$ cat src/rtl/etapa_if.sv
// Instruction-fetch stage: owns the PC, runs the req/ack fetch to instruction memory, holds the IF/ID register.
// Latency: a word accepted with imem_ack appears on inst_ID the next cycle; 1-cycle memory sustains one fetch per cycle.
// Backpressure: stall freezes PC and IF/ID; a word acked while stalled is parked in a 1-entry buffer, no new request issued.
module etapa_if #(
    parameter logic [31:0] PC_INICIO = 32'h0000_0000,
    parameter logic [31:0] NOP       = 32'h0000_0000
) (
    input  logic        clk,
    input  logic        rst_n,
    input  logic        MEM_RD_I,
    input  logic [1:0]  SEL_DIR,
    input  logic        resetIF,
    input  logic        stall,
    input  logic [31:0] dir_branch,
    input  logic [25:0] dir_jump,
    input  logic [31:0] dir_reg,
    output logic        imem_req,
    output logic [31:0] imem_addr,
    input  logic        imem_ack,
    input  logic [31:0] imem_data,
    output logic [31:0] inst_ID,
    output logic [31:0] pc4_ID,
    output logic        valid_ID,
    output logic [5:0]  opcode,
    output logic [5:0]  funct
);

    typedef enum logic [1:0] {
        INACTIVO = 2'd0,
        SOLICITA = 2'd1,
        RETENIDO = 2'd2
    } estado_t;

    estado_t     estado, estado_n;
    logic [31:0] pc, pc_n;
    logic [31:0] addr_n;
    logic [31:0] buffer, buffer_n;
    logic        descarte, descarte_n;
    logic [31:0] inst_n, pc4_n;
    logic        valid_n;
    logic        cargar;
    logic [31:0] dato_carga;
    logic        redirect;
    logic [31:0] destino;
    logic [31:0] pc_mas4;

    assign redirect = (SEL_DIR != 2'b00);
    assign pc_mas4  = pc + 32'd4;
    assign imem_req = (estado == SOLICITA);
    assign opcode   = inst_ID[31:26];
    assign funct    = inst_ID[5:0];

    // Redirect target; jump keeps the region bits of the instruction in ID.
    always_comb begin
        destino = pc;
        case (SEL_DIR)
            2'b01:   destino = dir_branch;
            2'b10:   destino = {pc4_ID[31:28], dir_jump, 2'b00};
            2'b11:   destino = dir_reg;
            default: destino = pc;
        endcase
    end

    // Fetch FSM: next state, next PC, request address, parked word and drop flag.
    always_comb begin
        estado_n   = estado;
        pc_n       = pc;
        addr_n     = imem_addr;
        buffer_n   = buffer;
        descarte_n = descarte;
        cargar     = 1'b0;
        dato_carga = imem_data;
        case (estado)
            INACTIVO: begin
                if (redirect) begin
                    pc_n = destino;
                end else if (MEM_RD_I && !stall) begin
                    estado_n = SOLICITA;
                    addr_n   = pc;
                end
            end
            SOLICITA: begin
                if (imem_ack) begin
                    if (redirect || resetIF || descarte) begin
                        // Word belongs to a squashed path or a flushed slot: drop it, PC stays
                        // (or takes the new target) so the right address is fetched next.
                        descarte_n = 1'b0;
                        if (redirect) begin
                            pc_n = destino;
                        end
                        estado_n = INACTIVO;
                    end else if (stall) begin
                        buffer_n = imem_data;
                        estado_n = RETENIDO;
                    end else begin
                        cargar = 1'b1;
                        pc_n   = pc_mas4;
                        if (MEM_RD_I) begin
                            addr_n = pc_mas4;
                        end else begin
                            estado_n = INACTIVO;
                        end
                    end
                end else if (redirect) begin
                    // The bus request cannot be withdrawn; let it finish and drop its data.
                    pc_n       = destino;
                    descarte_n = 1'b1;
                end
            end
            RETENIDO: begin
                if (redirect) begin
                    pc_n     = destino;
                    estado_n = INACTIVO;
                end else if (!stall) begin
                    if (resetIF) begin
                        estado_n = INACTIVO;
                    end else begin
                        cargar     = 1'b1;
                        dato_carga = buffer;
                        pc_n       = pc_mas4;
                        if (MEM_RD_I) begin
                            estado_n = SOLICITA;
                            addr_n   = pc_mas4;
                        end else begin
                            estado_n = INACTIVO;
                        end
                    end
                end
            end
            default: begin
                estado_n = INACTIVO;
            end
        endcase
    end

    // IF/ID next value: flush beats load, load beats hold, otherwise a bubble.
    always_comb begin
        inst_n  = inst_ID;
        pc4_n   = pc4_ID;
        valid_n = valid_ID;
        if (resetIF) begin
            inst_n  = NOP;
            valid_n = 1'b0;
        end else if (cargar) begin
            inst_n  = dato_carga;
            pc4_n   = pc_mas4;
            valid_n = 1'b1;
        end else if (!stall) begin
            inst_n  = NOP;
            valid_n = 1'b0;
        end
    end

    // State, PC, request address and IF/ID registers.
    always_ff @(posedge clk or negedge rst_n) begin
        if (!rst_n) begin
            estado    <= INACTIVO;
            pc        <= PC_INICIO;
            imem_addr <= 32'h0000_0000;
            buffer    <= NOP;
            descarte  <= 1'b0;
            inst_ID   <= NOP;
            pc4_ID    <= 32'h0000_0000;
            valid_ID  <= 1'b0;
        end else begin
            estado    <= estado_n;
            pc        <= pc_n;
            imem_addr <= addr_n;
            buffer    <= buffer_n;
            descarte  <= descarte_n;
            inst_ID   <= inst_n;
            pc4_ID    <= pc4_n;
            valid_ID  <= valid_n;
        end
    end

endmodule

$ cat config.mk
export PLATFORM = ihp-sg13g2
export DESIGN_NAME = etapa_if
export DESIGN_NICKNAME = d
export VERILOG_FILES = /design/src/rtl/etapa_if.sv
export SDC_FILE = /design/constraint.sdc
export NUM_CORES = 1
export LEC_CHECK = 0
export BUFFER_PORTS_ARGS = -buffer_cell sg13g2_buf_2
export CORE_MARGIN = 20
export CORE_UTILIZATION = 40
export DETAILED_ROUTE_END_ITERATION = 6
export MAX_ROUTING_LAYER = Metal4
export PLACE_DENSITY = 0.63
export SYNTH_ARGS = -nofsm -noshare
export SYNTH_HDL_FRONTEND = slang
export SYNTH_SLANG_ARGS = --single-unit
$ cat constraint.sdc
create_clock -name clk -period 3.06 [get_ports clk]
set_clock_uncertainty 0.2 [all_clocks]
set_input_delay 0.306 -clock clk [delete_from_list [all_inputs] [get_ports clk]]
set_output_delay 0.306 -clock clk [all_outputs]
set_load 0.01 [all_outputs]
==> results of run 1 <==
-- registers in the layout, summed over array words and instances, names as in the netlist --
register and count:
pc 32, imem_addr 32, valid_ID 1, estado 2, pc4_ID 32, inst_ID 32, descarte 1, buffer 32
-- power groups by stage --
stage          Sequential [mW]  Clock, mW  Combinational (mW)
2_1_floorplan             3.32          0               0.348
3_3_place_gp              3.35          0               0.635
3_5_place_dp              3.35          0               0.641
4_1_cts                   3.33       2.29               0.682
5_1_grt                   3.35       2.39               0.740
6_report                  3.33       2.27               0.670
-- cell families (layout without fill, tap and decap cells) --
kind of cell | after synthesis | count (layout) | synth area share
xor gates and xnor gates | 57 | 57 | 0.0506
DFF | 164 | 164 | 0.492
muxes | 95 | 95 | 0.105
buffers and inverters | 161 | 500 | 0.0788
AOI/OAI and AO/OA | 208 | 208 | 0.131
and+or+nand+nor | 260 | 260 | 0.142
-- metrics by stage --
stage / std cells / hold WS (ns) / power [mW] / setup slack, ns
2_1_floorplan: 945 / 0.0790 / 3.67 / 1.41
3_3_place_gp: 1185 / 0.0734 / 3.99 / 0.774
3_5_place_dp: 1185 / 0.0764 / 3.99 / 0.707
4_1_cts: 1284 / 0.000965 / 6.30 / 0.827
5_1_grt: 1284 / 0.0143 / 6.48 / 0.547
6_report: 1284 / 0.0233 / 6.27 / 0.821
-- path summary, 6_finish.rpt --
kind | to | slack (ns) | depth (start not counted)
max in group asynchronous | pc[30]$_DFFE_PN0P_ | 1.84 | 5
setup / recovery | imem_addr[29]$_DFFE_PN0P_ | 0.82 | 7
setup reg to reg | imem_addr[29]$_DFFE_PN0P_ | 0.82 | 7
min in group clk | pc[0]$_DFFE_PN0P_ | 0.03 | 4
hold reg to reg | pc4_ID[9]$_DFFE_PN0P_ | 0.08 | 2
hold / removal | buffer[8]$_DFFE_PN0P_ | 0.02 | 1
-- worst max-delay path, cell delays in order, from the launching register on --
cell	delay, ns
dfrbpq_1	0.26
nand4_1	0.33
nor4_2	0.46
buf_1	0.24
buf_1	0.20
nand4_1	0.16
xor2_1	0.17
a21oi_1	0.09
-- synth_stat cells --
cell,n,area share
nor2_2,1,0.00067
nand2b_1,13,0.0072
o21ai_1,68,0.038
nor4_1,6,0.0040
a221oi_1,18,0.016
nor2_1,48,0.021
nor2b_1,10,0.0056
nand3_1,34,0.019
a21oi_1,47,0.026
buf_8,7,0.010
or4_1,1,0.00089
buf_4,3,0.0027
buf_2,40,0.022
and2_1,21,0.012
nor3_1,27,0.015
nor3_2,1,0.0010
nand3b_1,5,0.0039
inv_1,49,0.016
and3_1,9,0.0070
xor2_1,14,0.012
buf_1,62,0.028
a21o_1,12,0.0093
mux2_1,95,0.11
nand4_1,18,0.012
dfrbpq_1,164,0.49
a22oi_1,63,0.042
or2_1,4,0.0022
and4_1,2,0.0018
nand2_1,55,0.024
or3_1,3,0.0023
xnor2_1,43,0.038
nor4_2,2,0.0027
-- what timing repair did --
action / CTS / global route
hold buffers: 46 / 0
setup buffers: 0 / 0
hold endpoints to repair: 60 / 0
-- per-layer routing --
layer	global-route usage	routed length, um	up-vias
Metal1	-	-	4093
Metal2	0.233	22300	3714
Metal3	0.136	17200	192
Metal4	0.000820	1080	0
Metal5	-	0	-
-- area by class of cell --
| cell class | count | area (sq um) |
|---|---|---|
| fillers | 2264 | 19000 |
| inverters | 49 | 267 |
| flip-flops and latches | 164 | 8030 |
| clock inverters | 4 | 21.8 |
| multi-input cells | 620 | 7020 |
| repair buffers | 398 | 3750 |
| clock buffers | 49 | 1500 |
==> results.toml, run 1 <==
[pwr]
p_leak_nw = 1330
clkPwrFrac = 0.363
p_sw_mw = 1.18
pwr-share-comb = 0.107
swShare = 0.188
p_per_area_nw_per_um2 = 304
ir_drop_mv = 5.66
p_int_mw = 5.09
seq_power_share = 0.531

[grt]
grt_use_total = 0.124
grt_pass1_wl_um = 60300
grt_overflow_total = 0
antenna_found_initial = 0
grt_pass1_vias = 8286
grt_max_degree = 17

[timing]
slew_viol_final = 0
tns_ns = 0
clock.fmax_ghz = 0.447
hold_violations = 0
fin_crit_ns = 2.24
rsz0062_at_grt = "no"
drv_fanout = 1
fin_crit_sh = 0.732
max_slew_margin = 0.741
tightestPinTransition_ns = 0.650
setup_viol = 0

[layout]
design_area_sq_um = 20600
final_nets = 1412
area_delta_synth_final_pct = 26.0
diodes = 0
final_cell_mix = "buf_2 (245), dfrbpq_1 (164), buf_1 (107)"
finalCoreUtilization = 0.520
layout-drive-gt1-share = 0.232
layout_commonest_cell = "buf_2"

[floorplan]
nWellTaps = 0
dieArea_sq_um = 58600
fp.dieH_um = 242
rows = 52
die_x_um = 242
num_io_pins = 240
start_util = 0.412
core_area_sq_um = 39600

[placed_design]
gp_congestion = 0.690
io_buffers = 239
place.detailed.hpwl_um = 32100
placed_area_sq_um = 18300

[status]
outcome = "finished, violations left"
violations = "fanout limit"

[routing]
drtAntennaViolNets = 0
via_per_inst = 6.23
drt_iter0_markers = 452
routed_wl_um = 40600
drc = 0
wl_per_cell_um = 31.6
drtPass1Iterations = 5
vias = 7999

[run]
max-cap-violations = 0

[worst_setup_path]
setup.worst_path.start = "pc[14]$_DFFE_PN0P_"
start_kind = "register"
worstPathArrival_ns = 2.28
worstPathMaxFanout = 8
crit_required_ns = 3.10
critPathKind = "reg2reg"
cp-end-kind = "register"
r2r-start = "pc[14]$_DFFE_PN0P_"

[yosys]
yosysWarnings = 1
synthesis.area_sq_um = 16300
synth_cell_type_count = 32
synth_fp_nets = 1075
syn_inst = 945
synth_area_per_cell_sq_um = 17.3
yosysSeqAreaShare = 0.492
synth-seq-cells = 164

[clocking]
cts_buffers = 49
cts_root_buffer = "buf_8"
clock_latency_ns = 0.38
cts_num_sinks = 164
clk_pin_slew_ns = 0.03
cts_resized = 0
cts.path.max_buffers = 3
cts_tree = "done"
htreeDepth = 5

[min_path]
holdCritPathClass = "in2async"
Power figures use the tool's default switching activity.
==> run 2, diff against run 1 <==
- clock period: 3.06 -> 2.23 ns (I/O delays scaled with it)
==> results.toml, run 2 (same netlist as run 1, synthesis figures left out) <==
[status]
outcome = "finished, violations left"
violations = "fanout limit"

[worst_setup_path]
start_kind = "register"
crit_top_cell = "buf_1"
worstPathArrival_ns = 1.94
slowest_delay_ns = 0.27
crit_required_ns = 2.28
worstPathMaxFanout = 8
cp-end-kind = "register"
critPathKind = "reg2reg"
cp_slowest_cell = "nand2_1"
cp_cell_sequence = "nand2b_1, inv_1, nand4_1, buf_1, buf_1, nand2_1, a221oi_1, o21ai_1"

[timing]
tns_ns = 0
hold_violations = 0
drv_fanout = 1
setup_viol = 0
fin_crit_ns = 1.89
clock.fmax_ghz = 0.530
slew_viol_final = 0
tightestPinTransition_ns = 0.572
fin_crit_sh = 0.847
rsz0062_at_grt = "no"
max_slew_margin = 0.772

[pwr]
p_int_mw = 7.00
finalPower_mw = 8.63
pwr-share-comb = 0.110
seq_power_share = 0.528
ir_drop_mv = 8.24
p_per_area_nw_per_um2 = 410
swShare = 0.189
p_sw_mw = 1.63
clkPwrFrac = 0.362
p_leak_nw = 1320

[grt]
grt_pass1_wl_um = 62100
grt_max_degree = 17
grt_use_total = 0.128
grt_pass1_vias = 8478
grt_overflow_total = 0
antenna_found_initial = 0

[layout]
final_cell_mix = "buf_2 (253), dfrbpq_1 (164), buf_1 (116)"
finalCoreUtilization = 0.531
layout.cells.non_filler = 1319
area_delta_synth_final_pct = 28.7
diodes = 0
final_nets = 1447
design_area_sq_um = 21000
layout-drive-gt1-share = 0.233
layout_commonest_cell = "buf_2"

[placed_design]
placed_area_sq_um = 18500
io_buffers = 239
dp.cells = 1203
place.detailed.hpwl_um = 32800
gp_congestion = 0.685

[clocking]
cts_root_buffer = "buf_8"
cts_num_sinks = 164
cts_buffers = 49
htreeDepth = 5
clock_latency_ns = 0.37
clk_pin_slew_ns = 0.03
cts.path.max_buffers = 3
cts_tree = "done"

[routing]
drt_iter0_markers = 485
routed_wl_um = 41700
wl_per_cell_um = 31.6
drtPass1Iterations = 5
drtAntennaViolNets = 0
drc = 0
via_per_inst = 6.21
vias = 8192

[floorplan]
core_area_sq_um = 39600
die_x_um = 242
dieArea_sq_um = 58600
fp.dieH_um = 242
start_util = 0.412
num_io_pins = 240
rows = 52
nWellTaps = 0

[min_path]
holdCritPathClass = "in2reg"

[run]
max-cap-violations = 0
[run 2: stage by stage]
step,setup WS (ns),hold slack (ns)
floorplan,0.661,0.0790
global placement,0.377,0.0745
detailed placement,0.323,0.0754
CTS,0.363,0.00425
global route,0.171,0.000996
finish,0.342,0.0191
[run 2: power groups by stage]
stage / logic [mW] / clock network (mW) / registers (mW)
CTS: 0.965 / 3.16 / 4.56
global placement: 0.876 / 0 / 4.59
global route: 1.05 / 3.29 / 4.59
detailed placement: 0.889 / 0 / 4.59
floorplan: 0.478 / 0 / 4.56
finish: 0.952 / 3.12 / 4.56
[run 2: critical path, delay by kind of cell, from the launching register on]
family                 cells  cell delay [ns]
AOI/OAI and AO/OA          2             0.28
and+or+nand+nor            3             0.53
DFF                        1             0.26
buffers and inverters      3             0.50
[run 2: routing by layer]
layer   GRT usage  wire length [um]  vias up
Metal5          -                 0        -
Metal4    0.00298              1470        0
Metal3      0.142             17900      203
Metal2      0.234             22400     3813
Metal1          -                 -     4176
[run 2: path summary, 6_finish.rpt]
check,startpoint,end,slack [ns],depth (start not counted)
setup / recovery,estado[1]$_DFFE_PN0P_,pc[7]$_DFFE_PN0P_,0.34,8
hold / removal,dir_branch[20],pc[20]$_DFFE_PN0P_,0.02,4
setup reg to reg,estado[1]$_DFFE_PN0P_,pc[7]$_DFFE_PN0P_,0.34,8
hold reg to reg,pc4_ID[17]$_DFFE_PN0P_,pc4_ID[17]$_DFFE_PN0P_,0.08,2
max in group asynchronous,rst_n,buffer[9]$_DFFE_PN0P_,0.92,5
min in group asynchronous,rst_n,pc4_ID[14]$_DFFE_PN0P_,0.27,2
[run 2: cell type report]
type                    count  area, sq um
clock buffers              49         1500
repair buffers            433         4190
flip-flops and latches    164         8030
fillers                  2189        18600
multi-input cells         620         7020
clock inverters             4         21.8
inverters                  49          267
[run 2: what timing repair did]
| item | CTS | global route |
|---|---|---|
| hold buffers | 63 | 0 |
| resized for setup | 0 | 0 |
| setup buffers | 0 | 0 |
| endpoints found under the hold margin | 92 | 0 |
==> run 3, diff against run 2 <==
- clock period: 2.23 -> 2 ns (I/O delays scaled with it)
==> results.toml, run 3 (same netlist as run 1, synthesis figures left out) <==
[status]
outcome = "finished, violations left"
violations = "fanout limit"

[worst_setup_path]
critPathKind = "in2reg"
start_kind = "input pin"
cp-end-kind = "register"
worstPathMaxFanout = 8
crit_required_ns = 2.03
worstPathArrival_ns = 1.86

[clocking]
cts_num_sinks = 164
cts_buffers = 49
clk_pin_slew_ns = 0.03
htreeDepth = 5
clock_latency_ns = 0.37
cts_tree = "done"
cts_root_buffer = "buf_8"
cts.path.max_buffers = 3

[timing]
fin_crit_sh = 0.914
max_slew_margin = 0.815
fin_crit_ns = 1.83
rsz0062_at_grt = "no"
drv_fanout = 1
slew_viol_final = 0
hold_violations = 0
clock.fmax_ghz = 0.547
tns_ns = 0
holdWs_ns = 0.0210
setup_viol = 0
fin_ws_ns = 0.172
tightestPinTransition_ns = 0.465

[floorplan]
num_io_pins = 240
start_util = 0.412
fp.dieH_um = 242
core_area_sq_um = 39600
rows = 52
dieArea_sq_um = 58600
nWellTaps = 0
die_x_um = 242

[layout]
area_delta_synth_final_pct = 31.1
layout_commonest_cell = "buf_2"
finalCoreUtilization = 0.541
design_area_sq_um = 21400
layout.cells.non_filler = 1345
diodes = 0
layout-drive-gt1-share = 0.233
final_nets = 1473
final_cell_mix = "buf_2 (257), dfrbpq_1 (164), buf_1 (120)"

[routing]
vias = 8237
drtAntennaViolNets = 0
routed_wl_um = 41900
wl_per_cell_um = 31.1
via_per_inst = 6.12
drt-metal2-wl_um = 22400
drtPass1Iterations = 5
drc = 0
route.metal4.wl_um = 1530
drt_iter0_markers = 381
wl_metal3_um = 18000

[placed_design]
post-place-ws_ns = 0.123
placed_area_sq_um = 18600
place.detailed.hpwl_um = 32500
gp_congestion = 0.683
io_buffers = 239
dp.cells = 1212

[run]
max-cap-violations = 0

[grt]
grt_overflow_total = 0
grt_pass1_vias = 8598
grt_use_total = 0.129
grt_max_degree = 17
antenna_found_initial = 0
grt_pass1_wl_um = 62700

[pwr]
finalPower_mw = 9.66
ir_drop_mv = 9.15
p_per_area_nw_per_um2 = 451
p_leak_nw = 1290

[min_path]
holdCritPathClass = "in2reg"
run 3: cell count changes in the layout (fill, tap and decap cells not counted):
cell and delta:
dlygate4sd3_1 +15, buf_1 +4, buf_2 +4, buf_8 +3
run 3: layer usage:
metal,GRT usage,part of all wire
Metal2,0.239,0.53
Metal3,0.143,0.43
Metal4,0.000745,0.037
Metal5,-,0
run 3: worst paths after layout:
path / start / end / slack (ns) / cells after the start
setup / recovery: stall / pc[30]$_DFFE_PN0P_ / 0.17 / 10
hold / removal: dir_branch[13] / pc[13]$_DFFE_PN0P_ / 0.02 / 4
setup reg to reg: pc[2]$_DFFE_PN0P_ / imem_addr[10]$_DFFE_PN0P_ / 0.25 / 6
hold reg to reg: pc4_ID[11]$_DFFE_PN0P_ / pc4_ID[11]$_DFFE_PN0P_ / 0.08 / 2
max in group asynchronous: rst_n / imem_addr[11]$_DFFE_PN0P_ / 1.15 / 4
min in group asynchronous: rst_n / imem_addr[0]$_DFFE_PN0P_ / 0.03 / 2
run 3: cell type report:
type / instances / area [sq um]
flip-flops and latches: 164 / 8030
clock buffers: 49 / 1500
fillers: 2204 / 18200
multi-input cells: 620 / 7020
repair buffers: 459 / 4570
clock inverters: 4 / 21.8
inverters: 49 / 267
run 3: what timing repair did:
item	4_1_cts	5_1_grt
setup buffers	0	2
gates resized for setup	0	1
setup endpoints to repair	0	5
hold buffers	78	0
hold endpoints to repair	97	0
run 3: critical path: stages:
cell	delay, ns
dlygate4sd3_1	0.36
buf_2	0.12
nor2_1	0.19
and2_1	0.23
nand2_1	0.09
buf_2	0.15
buf_2	0.10
buf_1	0.13
buf_1	0.17
o21ai_1	0.13
run 3: report_power, final:
group | internal, mW | switching [mW] | total, mW
combinational | 0.553 | 0.531 | 1.08
clock | 2.38 | 1.12 | 3.50
sequential | 4.90 | 0.175 | 5.07
